<file path="config.mk">
export PLATFORM = ihp-sg13g2
export DESIGN_NAME = ama_riscv_mem_arbiter
export DESIGN_NICKNAME = d
export VERILOG_FILES = /design/src/rtl/ama_riscv_mem_arbiter.sv
export SDC_FILE = /design/constraint.sdc
export NUM_CORES = 1
export LEC_CHECK = 0
export ABC_AREA = 1
export BUFFER_PORTS_ARGS = -buffer_cell sg13g2_buf_2
export CORE_MARGIN = 20
export CORE_UTILIZATION = 49
export DETAILED_ROUTE_END_ITERATION = 6
export PLACE_DENSITY = 0.87
export SYNTH_ARGS = -nofsm -noshare
export SYNTH_HDL_FRONTEND = slang
export SYNTH_SLANG_ARGS = --single-unit
</file>
<file path="constraint.sdc">
create_clock -name clk -period 1.8 [get_ports clk]
set_clock_uncertainty 0.2 [all_clocks]
set_input_delay 0.36 -clock clk [delete_from_list [all_inputs] [get_ports clk]]
set_output_delay 0.36 -clock clk [all_outputs]
set_load 0.05 [all_outputs]
</file>
<file path="src/rtl/ama_riscv_mem_arbiter.sv">
// ama_riscv_mem_arbiter
// Shares one single-ported memory between instruction fetch (IF) and load/store (DM).
// Data requests win by default. IF is forced through after STREAK_MAX consecutive DM
// grants made while IF was waiting. Only one transaction is outstanding at a time.
//
// Ports:
//   clk, rst         clock, synchronous active-high reset
//   if_req_*         fetch request (valid/ready/addr)
//   if_rsp_*         fetch response (one-cycle valid pulse, registered data)
//   dm_req_*         data request (valid/ready/addr/we/wdata/wmask)
//   dm_rsp_*         data response (read data or write ack, one-cycle pulse)
//   mem_req_*        request to memory, driven combinationally from the granted requester
//   mem_rsp_*        memory response, one per accepted request
module ama_riscv_mem_arbiter #(
  parameter int unsigned AW         = 14,
  parameter int unsigned DW         = 32,
  parameter int unsigned STREAK_MAX = 4
) (
  input  logic            clk,
  input  logic            rst,
  // fetch requester
  input  logic            if_req_valid,
  output logic            if_req_ready,
  input  logic [AW-1:0]   if_req_addr,
  output logic            if_rsp_valid,
  output logic [DW-1:0]   if_rsp_data,
  // data requester
  input  logic            dm_req_valid,
  output logic            dm_req_ready,
  input  logic [AW-1:0]   dm_req_addr,
  input  logic            dm_req_we,
  input  logic [DW-1:0]   dm_req_wdata,
  input  logic [DW/8-1:0] dm_req_wmask,
  output logic            dm_rsp_valid,
  output logic [DW-1:0]   dm_rsp_data,
  // memory port
  output logic            mem_req_valid,
  input  logic            mem_req_ready,
  output logic [AW-1:0]   mem_req_addr,
  output logic            mem_req_we,
  output logic [DW-1:0]   mem_req_wdata,
  output logic [DW/8-1:0] mem_req_wmask,
  input  logic            mem_rsp_valid,
  input  logic [DW-1:0]   mem_rsp_data
);

  localparam int unsigned SW = $clog2(STREAK_MAX + 1);
  localparam logic [SW-1:0] StreakMax = SW'(STREAK_MAX);

  typedef enum logic [1:0] {StIdle, StHold, StWait} state_e;

  state_e        state_q;
  logic          owner_dm_q;  // 1: DM owns the current transaction, 0: IF
  logic [SW-1:0] streak_q;
  logic [SW-1:0] streak_d;

  logic grant_valid;
  logic grant_dm;
  logic handshake;

  // Arbitrate only in IDLE; HOLD replays the locked owner so the request stays stable.
  always_comb begin
    grant_valid = 1'b0;
    grant_dm    = 1'b0;
    unique case (state_q)
      StIdle: begin
        grant_valid = if_req_valid | dm_req_valid;
        grant_dm    = dm_req_valid & ~(if_req_valid & (streak_q >= StreakMax));
      end
      StHold: begin
        grant_valid = 1'b1;
        grant_dm    = owner_dm_q;
      end
      default: ;
    endcase
  end

  assign mem_req_valid = grant_valid;
  assign mem_req_addr  = grant_dm ? dm_req_addr : if_req_addr;
  assign mem_req_we    = grant_dm & dm_req_we;
  assign mem_req_wdata = grant_dm ? dm_req_wdata : '0;
  assign mem_req_wmask = grant_dm ? dm_req_wmask : '0;

  assign if_req_ready  = grant_valid & ~grant_dm & mem_req_ready;
  assign dm_req_ready  = grant_valid &  grant_dm & mem_req_ready;
  assign handshake     = grant_valid & mem_req_ready;

  // Streak counts DM wins only while IF is actually waiting.
  always_comb begin
    streak_d = '0;
    if (grant_dm && if_req_valid) begin
      streak_d = (streak_q >= StreakMax) ? StreakMax : streak_q + 1'b1;
    end
  end

  always_ff @(posedge clk) begin
    if (rst) begin
      state_q      <= StIdle;
      owner_dm_q   <= 1'b0;
      streak_q     <= '0;
      if_rsp_valid <= 1'b0;
      dm_rsp_valid <= 1'b0;
      if_rsp_data  <= '0;
      dm_rsp_data  <= '0;
    end else begin
      if_rsp_valid <= 1'b0;
      dm_rsp_valid <= 1'b0;
      unique case (state_q)
        StIdle, StHold: begin
          if (handshake) begin
            state_q    <= StWait;
            owner_dm_q <= grant_dm;
            streak_q   <= streak_d;
          end else if (grant_valid) begin
            state_q    <= StHold;
            owner_dm_q <= grant_dm;
          end
        end
        StWait: begin
          // Responses outside WAIT are never looked at.
          if (mem_rsp_valid) begin
            state_q <= StIdle;
            if (owner_dm_q) begin
              dm_rsp_valid <= 1'b1;
              dm_rsp_data  <= mem_rsp_data;
            end else begin
              if_rsp_valid <= 1'b1;
              if_rsp_data  <= mem_rsp_data;
            end
          end
        end
        default: state_q <= StIdle;
      endcase
    end
  end

endmodule

</file>
## After elaboration in Yosys (flattened, before gate mapping)

Cells that the tools add are included.

- Add/sub/neg operators: 1
- Reduce and logical (&&, ||, !) cells: 10
- Equality and inequality tests: 4
- Magnitude comparators: 1
- Bitwise operators: 14
- Mux-type cells: 15

Operator list:

| kind | count |
|---|---|
| $mux W32 | 1 |
| $mux W14 | 1 |
| $and A1 B1 Y1 | 8 |
| $mux W2 | 3 |
| $mux W3 | 2 |
| $reduce_and A2 Y1 | 3 |
| $reduce_and A3 Y1 | 2 |
| $not A1 Y1 | 5 |
| $mux W1 | 4 |
| $mux W4 | 1 |
| $pmux W1 S2 | 2 |
| $pmux W2 S2 | 1 |
| $add A3 B1 Y3 const B | 1 |
| $ge A3 B3 Y1 const B | 1 |
| $ne A3 B3 Y1 const B | 1 |
| $reduce_or A3 Y1 | 1 |
| $eq A2 B1 Y1 const B | 1 |
| $eq A2 B2 Y1 const B | 1 |
| $logic_not A2 Y1 | 1 |
| $ne A2 B2 Y1 const B | 1 |
| $reduce_bool A2 Y1 | 1 |
| $reduce_or A2 Y1 | 1 |
| $logic_and A1 B1 Y1 | 1 |
| $or A1 B1 Y1 | 1 |

- Logic and storage cells: 52
- Register bits: 72

## Longest topological paths before layout

Gate-level depths: netlist of run 1.

- Depth in word-level cells: 8
- Mapped depth: 8

## Worst setup path after synthesis of run 1

OpenSTA, ideal clock, no wires.

- Path kind: input -> output
- Start point: input port dm_req_valid
- End point: output port if_req_ready
- Cell stages on the path: 4
- Slack: -104 ps
- Arrival: 1344 ps
- Path through: nor2_1 -> a21oi_1 -> nand2_2 -> nor2_1

- Elaborated cells on any way between the ends: 7
- Those cells by class: mux: 2; bitwise: 5

RTL lines:

| what | line | text |
|---|---|---|
| from (decl) | 28 | `input logic dm_req_valid,` |
| $or A1 B1 Y1 | 67 | `grant_valid = if_req_valid \| dm_req_valid;` |
| $pmux W1 S2 | 65 | `unique case (state_q)` |
| net mem_req_valid | 37 | `output logic mem_req_valid,` |
| $and A1 B1 Y1 (2 in a row) | 84 | `assign if_req_ready = grant_valid & ~grant_dm & mem_req_ready;` |
| to (decl) | 23 | `output logic if_req_ready,` |

The timed path passes the listed nets, and every way through them passes these cells.

## Worst setup path after layout of run 1

- Start point: register state_q[1]
- End point: output port mem_req_wdata[10]

- Cells in the longest elaborated chain, start to end: 3
- Elaborated cells on any way between the ends: 4
- Those cells by class: eq/ne: 1; mux: 2; reduce/logical: 1

Ends and longest elaborated chain:

| what | line | text |
|---|---|---|
| from (decl) | 52 | `state_e state_q;` |
| from (signal assigned) | 98 | `state_q <= StIdle;` |
| from (signal assigned) | 111 | `state_q <= StWait;` |
| from (signal assigned) | 115 | `state_q <= StHold;` |
| $eq A2 B1 Y1 / $logic_not A2 Y1 (equally long branches) | 65 |  |
| $pmux W1 S2 (*) | 65 |  |
| $mux W32 (*) | 81 | `assign mem_req_wdata = grant_dm ? dm_req_wdata : '0;` |
| to (decl) | 41 | `output logic [DW-1:0] mem_req_wdata,` |

Every way passes the cells marked *; elsewhere a longest branch is shown, timed or not.

==> out/results.tsv, run 1 <==
stage	metric	value	unit
outcome	status	finished with violations	
outcome	violations	max-fanout violations, negative setup slack	
logic_synthesis	syn_avg_cell_area	16.4	um2
critical_path	crit_type	reg -> out	
floorplanning	dieArea	23600	um2
place	pre_cts_slack	0.0324	ns
logic_synthesis	synth_top_cell_by_area	dfrbpq_1	
floorplanning	tap_cells	0	
logic_synthesis	yosysWarningCount	1	
floorplanning	fp.dieW	153	um
clocking	cts_tree	built	
routing	ant_nets	0	
cells_and_area	fin_util	0.831	
cells_and_area	layout-drive-gt1-share	0.408	
routing	num_vias	3906	
power_and_ir_drop	vdd_drop_max	0.00476	V
sta	setup_viol	52	
logic_synthesis	synth_area_leaders	dfrbpq_1, a21oi_1, o21ai_1	
power_and_ir_drop	cell_internal_pwr	3.31	mW
critical_path	cp_data_arrival_time	1.40	ns
clocking	clock_latency	0.33	ns
cells_and_area	antennaDiodeCount	0	
routing	wl_per_cell	27.3	um
power_and_ir_drop	power	4.29	mW
cells_and_area	nNetsFinal	840	
critical_path	path_max_fanout	6	
sta	slew_headroom	0.875	
routing	drc	0	
sta	hold_slack	0.0105	ns
routing	drt_iter0_drc	233	
sta	drv_slew	0	
job	drv_cap	0	
power_and_ir_drop	combPwrFrac	0.211	
floorplanning	rows	29	
floorplanning	design.core.area	12400	um2
critical_path	cp_slowest_cell	dfrbpq_2	
power_and_ir_drop	powerDensity	416	nW/um2
critical_path	slowest_delay	0.19	ns
routing	wl	20.3	mm
critical_path	cp_top_family	buffers and inverters	
min_path	hold_class	in -> reg	
logic_synthesis	synth_cell_types	25	
global_route	antenna_found_initial	0	
clocking	clkTransAtPathRegs	0.03	ns
sta	hold_violations	0	
floorplanning	io_pins	223	
sta	fmax	511	MHz
global_route	grt.overflow.total	0	
place	dp_hpwl	15.1	mm
cells_and_area	layout_commonest_cell	buf_2	
critical_path	required	1.24	ns
clocking	cts_root_buf	buf_4	
logic_synthesis	syn_inst	385	
clocking	cts_buffer_depth	2	
critical_path	setup.worst_path.end_class	output pin	
logic_synthesis	synth_seq_cells	72	
critical_path	path_cells	inv_4 -> nor2b_2 -> buf_2 -> nand2_2 -> nor2_2 -> inv_2 -> buf_2 -> buf_4 -> nor2b_2 -> buf_8	
power_and_ir_drop	switchingPower	987	uW
logic_synthesis	syn_area	6310	um2
clocking	cts_buffers	17	
routing	wl_metal3	6.95	mm
place	place.gp.congestion	0.615	
global_route	grt_max_degree	17	
global_route	grt_pass1_vias	3813	
routing	dr_wl_metal4	1.09	mm
global_route	grt_pass1_wl	29.4	mm
routing	route.layer.metal2.wl	12.2	mm
logic_synthesis	yosys.area.top_type_share	0.559	
power_and_ir_drop	p_leak	232	nW
routing	via_per_inst	5.26	
clocking	htreeDepth	4	
sta	rsz0062_at_grt	yes	
power_and_ir_drop	pwr-share-clk	0.263	
sta	drv_fanout	1	
place	portBuffers	222	
cells_and_area	syn_to_final_growth	63.6	%
critical_path	crit_buf_inv	6	
sta	worst_slack	-0.156	ns
routing	drtPass1Iterations	5	
global_route	grt_use_total	0.115	
clocking	numClockSinks	72	
floorplanning	start_util	0.508	
sta	period_share	1.09	
place	dp.cells	698	
cells_and_area	fin_cells	743	
cells_and_area	final_cell_mix	buf_2, inv_1, tiehi	
logic_synthesis	synth_seq_area_share	0.559	
sta	tightest_slew	0.314	ns
sta	period_needed	1.96	ns
power_and_ir_drop	netSwitchingFraction	0.230	
critical_path	start_kind	register	
power_and_ir_drop	pwr-share-seq	0.526	
floorplanning	die_h	153	um
[worst register-to-register path, stage delays in order (launching register included)]
cell and delay, ns:
dfrbpq_2 0.19, inv_4 0.03, nor2b_2 0.10, buf_1 0.08, buf_1 0.06, buf_1 0.06
buf_1 0.06, buf_1 0.06, buf_1 0.07, buf_1 0.06, buf_1 0.06, buf_2 0.06
buf_1 0.07, nand4_1 0.12, buf_2 0.13, buf_2 0.08, nor2_2 0.05, nor2_1 0.04
nor2_1 0.05
[Yosys cell counts, drive strengths merged]
library cell and count:
nor3 1, nor2 12, a21o 1, a21oi 68
mux2 14, dfrbpq 72, nand3 2, nor2b 41
inv 71, o21ai 65, nand4 1, or2 1
tiehi 1, nand2 6, nor4 1, buf 26
nand2b 2
[worst paths after layout]
check             startpoint           endpoint  slack, ns  cells after the start
max reg2reg       state_q[1]        streak_q[1]       0.05                     18
min reg2reg  if_rsp_data[25]    if_rsp_data[25]       0.09                      2
max               state_q[1]  mem_req_wdata[10]      -0.16                     10
min                      rst         state_q[1]       0.01                      2
[logic make-up (layout without fill, tap and decap cells)]
group	Yosys count	count (layout)	synth area share
other cells	1	72	0.00115
simple gates	67	67	0.100
flops	72	72	0.559
buf+inv	97	384	0.106
mux	14	14	0.0403
compound gates	134	134	0.193
[power by group through the flow]
stage	clock [mW]	combinational [mW]	sequential (mW)
2_1_floorplan	0	0.386	2.36
3_3_place_gp	0	0.695	2.28
3_5_place_dp	0	0.710	2.28
4_1_cts	1.14	0.872	2.26
5_1_grt	1.21	0.952	2.26
6_report	1.13	0.905	2.26
[per-layer routing]
layer	GRT usage	vias up	part of all wire
Metal1	-	1932	-
Metal2	0.345	1813	0.60
Metal3	0.139	161	0.34
Metal4	0.000777	0	0.054
Metal5	0	-	0
[registers in the layout (all words and copies together) (netlist names)]
name	count
owner_dm_q	1
if_rsp_data	32
state_q	2
dm_rsp_valid	1
if_rsp_valid	1
dm_rsp_data	32
streak_q	3
[cell type report]
class,count,area [um2]
clock inverter,8,43.5
clock buffer,17,392
multi-input combinational,215,2210
fill,466,2090
tie,72,523
inverter,71,394
sequential,72,3530
timing repair buffer,288,3230
[per-stage QoR]
step / instance area (um2) / setup TNS (ns)
6_report: 10300 / -5.78
5_1_grt: 10300 / -9.41
4_1_cts: 10300 / -1.04
3_5_place_dp: 8960 / 0
3_3_place_gp: 8960 / 0
2_1_floorplan: 6830 / 0
[timing repair]
item / 4_1_cts / 5_1_grt
setup buffers: 19 / 6
hold buffers: 1 / 0
pin swaps: 1 / 1
cloned: 0 / 0
endpoints found under the hold margin: 1 / 0
endpoints found under the setup margin: 49 / 56
gates resized for setup: 116 / 12
Note: power is estimated with default switching activity, not from simulation.
==> run 2, diff against run 1 <==
--- a/config.mk
+++ b/config.mk
@@ -11,6 +11,7 @@
 export CORE_UTILIZATION = 49
 export DETAILED_ROUTE_END_ITERATION = 6
 export PLACE_DENSITY = 0.87
+export SETUP_SLACK_MARGIN = 0.05
 export SYNTH_ARGS = -nofsm -noshare
 export SYNTH_HDL_FRONTEND = slang
 export SYNTH_SLANG_ARGS = --single-unit
==> constraint.sdc (replaced) <==
create_clock -name clk -period 1.8 [get_ports clk]
set_clock_uncertainty 0.2 [all_clocks]
set_input_delay 0.18 -clock clk [delete_from_list [all_inputs] [get_ports clk]]
set_output_delay 0.18 -clock clk [all_outputs]
set_load 0.05 [all_outputs]
==> run 2 against run 1 <==
  * The flow finishes with violations (max-fanout violations)
  * Worst setup slack better by 0.20 ns
  * Sequential power about the same
  * Critical path depth shrank 1
  * Count of clock-buffer cells in the layout unchanged
  * Sequential cell count unchanged
  * Largest cell class unchanged
  * Highest routed layer unchanged
==> out/results.tsv, run 2 (synthesis gave the netlist of run 1 again) <==
stage	metric	value	unit	change
floorplanning	rows	29		unchanged
clocking	cts_root_buf	buf_4		
global_route	grt_max_degree	17		unchanged
cells_and_area	multi_input_area	2130	um2	-3.5%
routing	wl_metal3	10.1	mm	+45%
clocking	cts_tree	built		
critical_path	cp_data_arrival_time	1.37	ns	-0.03 ns
sta	slew_headroom	0.886		+0.0109
floorplanning	dieArea	23600	um2	unchanged
power_and_ir_drop	p_leak	239	nW	+3.0%
sta	setup_viol	0		-100%
critical_path	cp_slowest_cell	dlygate4sd3_1		
clocking	cts_buffers	17		unchanged
sta	drv_fanout	1		unchanged
min_path	hold_depth	2		unchanged
power_and_ir_drop	vdd_drop_max	0.00996	V	+110%
global_route	antenna_found_initial	0		unchanged
sta	tns	0	ns	+5.78 ns
place	portBuffers	222		unchanged
floorplanning	die_h	153	um	unchanged
sta	tightest_slew	0.286	ns	-0.0274 ns
critical_path	setup.worst_path.end_class	output pin		
power_and_ir_drop	powerDensity	415	nW/um2	-0.22%
clocking	clkTransAtPathRegs	0.03	ns	about the same
global_route	grt_use_total	0.121		+0.00661
cells_and_area	layout-drive-gt1-share	0.364		-0.0437
clocking	htreeDepth	4		unchanged
cells_and_area	antennaDiodeCount	0		unchanged
routing	wl	22.2	mm	+9.5%
global_route	busiest_layer	Metal2		
routing	drtPass1Iterations	4		-1
cells_and_area	fin_util	0.819		-0.0120
global_route	metal2_usage	0.298		-0.0470
critical_path	path_cells	dlygate4sd3_1 -> buf_2 -> inv_1 -> nor2_1 -> nor2_2 -> inv_2 -> buf_2 -> nor2b_1 -> buf_2		
floorplanning	fp.dieW	153	um	unchanged
job	drv_cap	0		unchanged
sta	hold_slack	0.0856	ns	+0.0751 ns
critical_path	r2r_start	state_q[1]		
routing	num_vias	4114		+5.3%
clocking	cts_buffer_depth	2		unchanged
floorplanning	io_pins	223		unchanged
outcome	violations	max-fanout violations		
sta	period_needed	1.75	ns	-0.204 ns
routing	wl_per_cell	29.3	um	+7.3%
routing	drc	0		unchanged
min_path	hold_class	reg -> reg		
place	dp_hpwl	15.5	mm	+2.3%
routing	drt_iter0_drc	218		-6.4%
critical_path	required	1.42	ns	+0.18 ns
global_route	grt_pass1_vias	4042		+6.0%
critical_path	slowest_delay	0.37	ns	+0.18 ns
clocking	clock_latency	0.32	ns	about the same
sta	period_share	0.973		-0.113
min_path	worstHoldStart	if_rsp_data[1]		
sta	drv_slew	0		unchanged
critical_path	reg2reg_depth	7		-11
cells_and_area	fin_cells	758		+2.0%
clocking	post-cts-setup-buffer-count	0		-19
cells_and_area	final_cell_mix	buf_2, inv_1, dfrbpq_1, tiehi, a21oi_1		
global_route	grt.overflow.total	0		unchanged
routing	via_per_inst	5.43		+3.2%
place	dp.cells	696		-0.29%
critical_path	path_max_fanout	8		+2
routing	dr_wl_metal4	1.52	mm	+39%
critical_path	cpMostUsedCell	buf_2		
routing	ant_nets	0		unchanged
cells_and_area	nNetsFinal	855		+1.8%
critical_path	start_kind	input port		
critical_path	setup.worst_path.start	if_req_valid		
clocking	numClockSinks	72		unchanged
cells_and_area	syn_to_final_growth	61.3	%	
floorplanning	start_util	0.508		unchanged
cells_and_area	regArea	3530	um2	-0.10%
floorplanning	tap_cells	0		unchanged
cells_and_area	design_area	10200	um2	-1.4%
sta	hold_violations	0		unchanged
place	place.gp.congestion	0.713		+16%
cells_and_area	layout_commonest_cell	buf_2		
cells_and_area	largestRegisters	dm_rsp_data x32, if_rsp_data x32, streak_q x3		
outcome	status	finished with violations		
floorplanning	design.core.area	12400	um2	unchanged
global_route	metal3_usage	0.194		+0.0548
place	post_dp_cell_area	8900	um2	-0.65%
global_route	grt_pass1_wl	31.3	mm	+6.5%
global_route	grt_use_metal4	0.00621		+0.00544
critical_path	crit_type	in -> out		
cells_and_area	fillCellCount	445		-4.5%
sta	fmax	571	MHz	+12%
sta	rsz0062_at_grt	yes		
routing	route.layer.metal2.wl	10.6	mm	-13%
-- run 2: cell count changes in the layout (fill, tap and decap cells not counted), moves of 15 or more --
| cell | delta |
|---|---|
| buf_1 | -16 |
| buf_2 | +34 |
| buf_8 | -31 |
| dlygate4sd3_1 | +36 |
| nor2b_1 | +15 |
| nor2b_2 | -15 |
-- run 2: per-layer routing --
metal / vias up / share of wire
Metal1: 1964 / -
Metal2: 1894 / 0.48
Metal3: 256 / 0.45
Metal4: 0 / 0.068
Metal5: - / 0
-- run 2: final timing paths --
kind                       endpoint  slack [ns]
hold reg to reg      if_rsp_data[1]        0.09
setup / recovery  mem_req_wdata[10]        0.05
hold / removal       if_rsp_data[1]        0.09
setup reg to reg     dm_rsp_data[6]        0.24
-- run 2: what timing repair did --
item / in CTS / in global routing
setup endpoints to repair: 13 / 34
hold endpoints to repair: 72 / 0
gates resized for setup: 12 / 32
hold buffers: 37 / 0
-- run 2: area by class of cell --
cell class | count | area share
inverters | 71 | 0.0387
clock buffers | 17 | 0.0385
flip-flops and latches | 72 | 0.347
tie cells | 72 | 0.0514
repair buffers | 303 | 0.311
multi-input cells | 215 | 0.210
clock inverters | 8 | 0.00428
-- run 2: power by group --
group / total (mW) / internal, mW / switching [mW]
registers: 2.26 / 2.24 / 0.0211
clock network: 1.13 / 0.682 / 0.445
logic: 0.833 / 0.318 / 0.515
-- run 2: worst max-delay path, delay by kind of cell --
| kind | cells | cell delay [ns] |
|---|---|---|
| buf+inv | 6 | 0.92 |
| simple gates | 3 | 0.27 |
-- run 2: metrics by stage --
stage | power (mW) | worst slack (ns)
after floorplan | 2.75 | 0.220
after global placement | 2.97 | 0.338
after detailed placement | 2.98 | 0.309
after CTS | 4.17 | 0.0551
after global routing | 4.33 | -0.00506
final | 4.22 | 0.0477
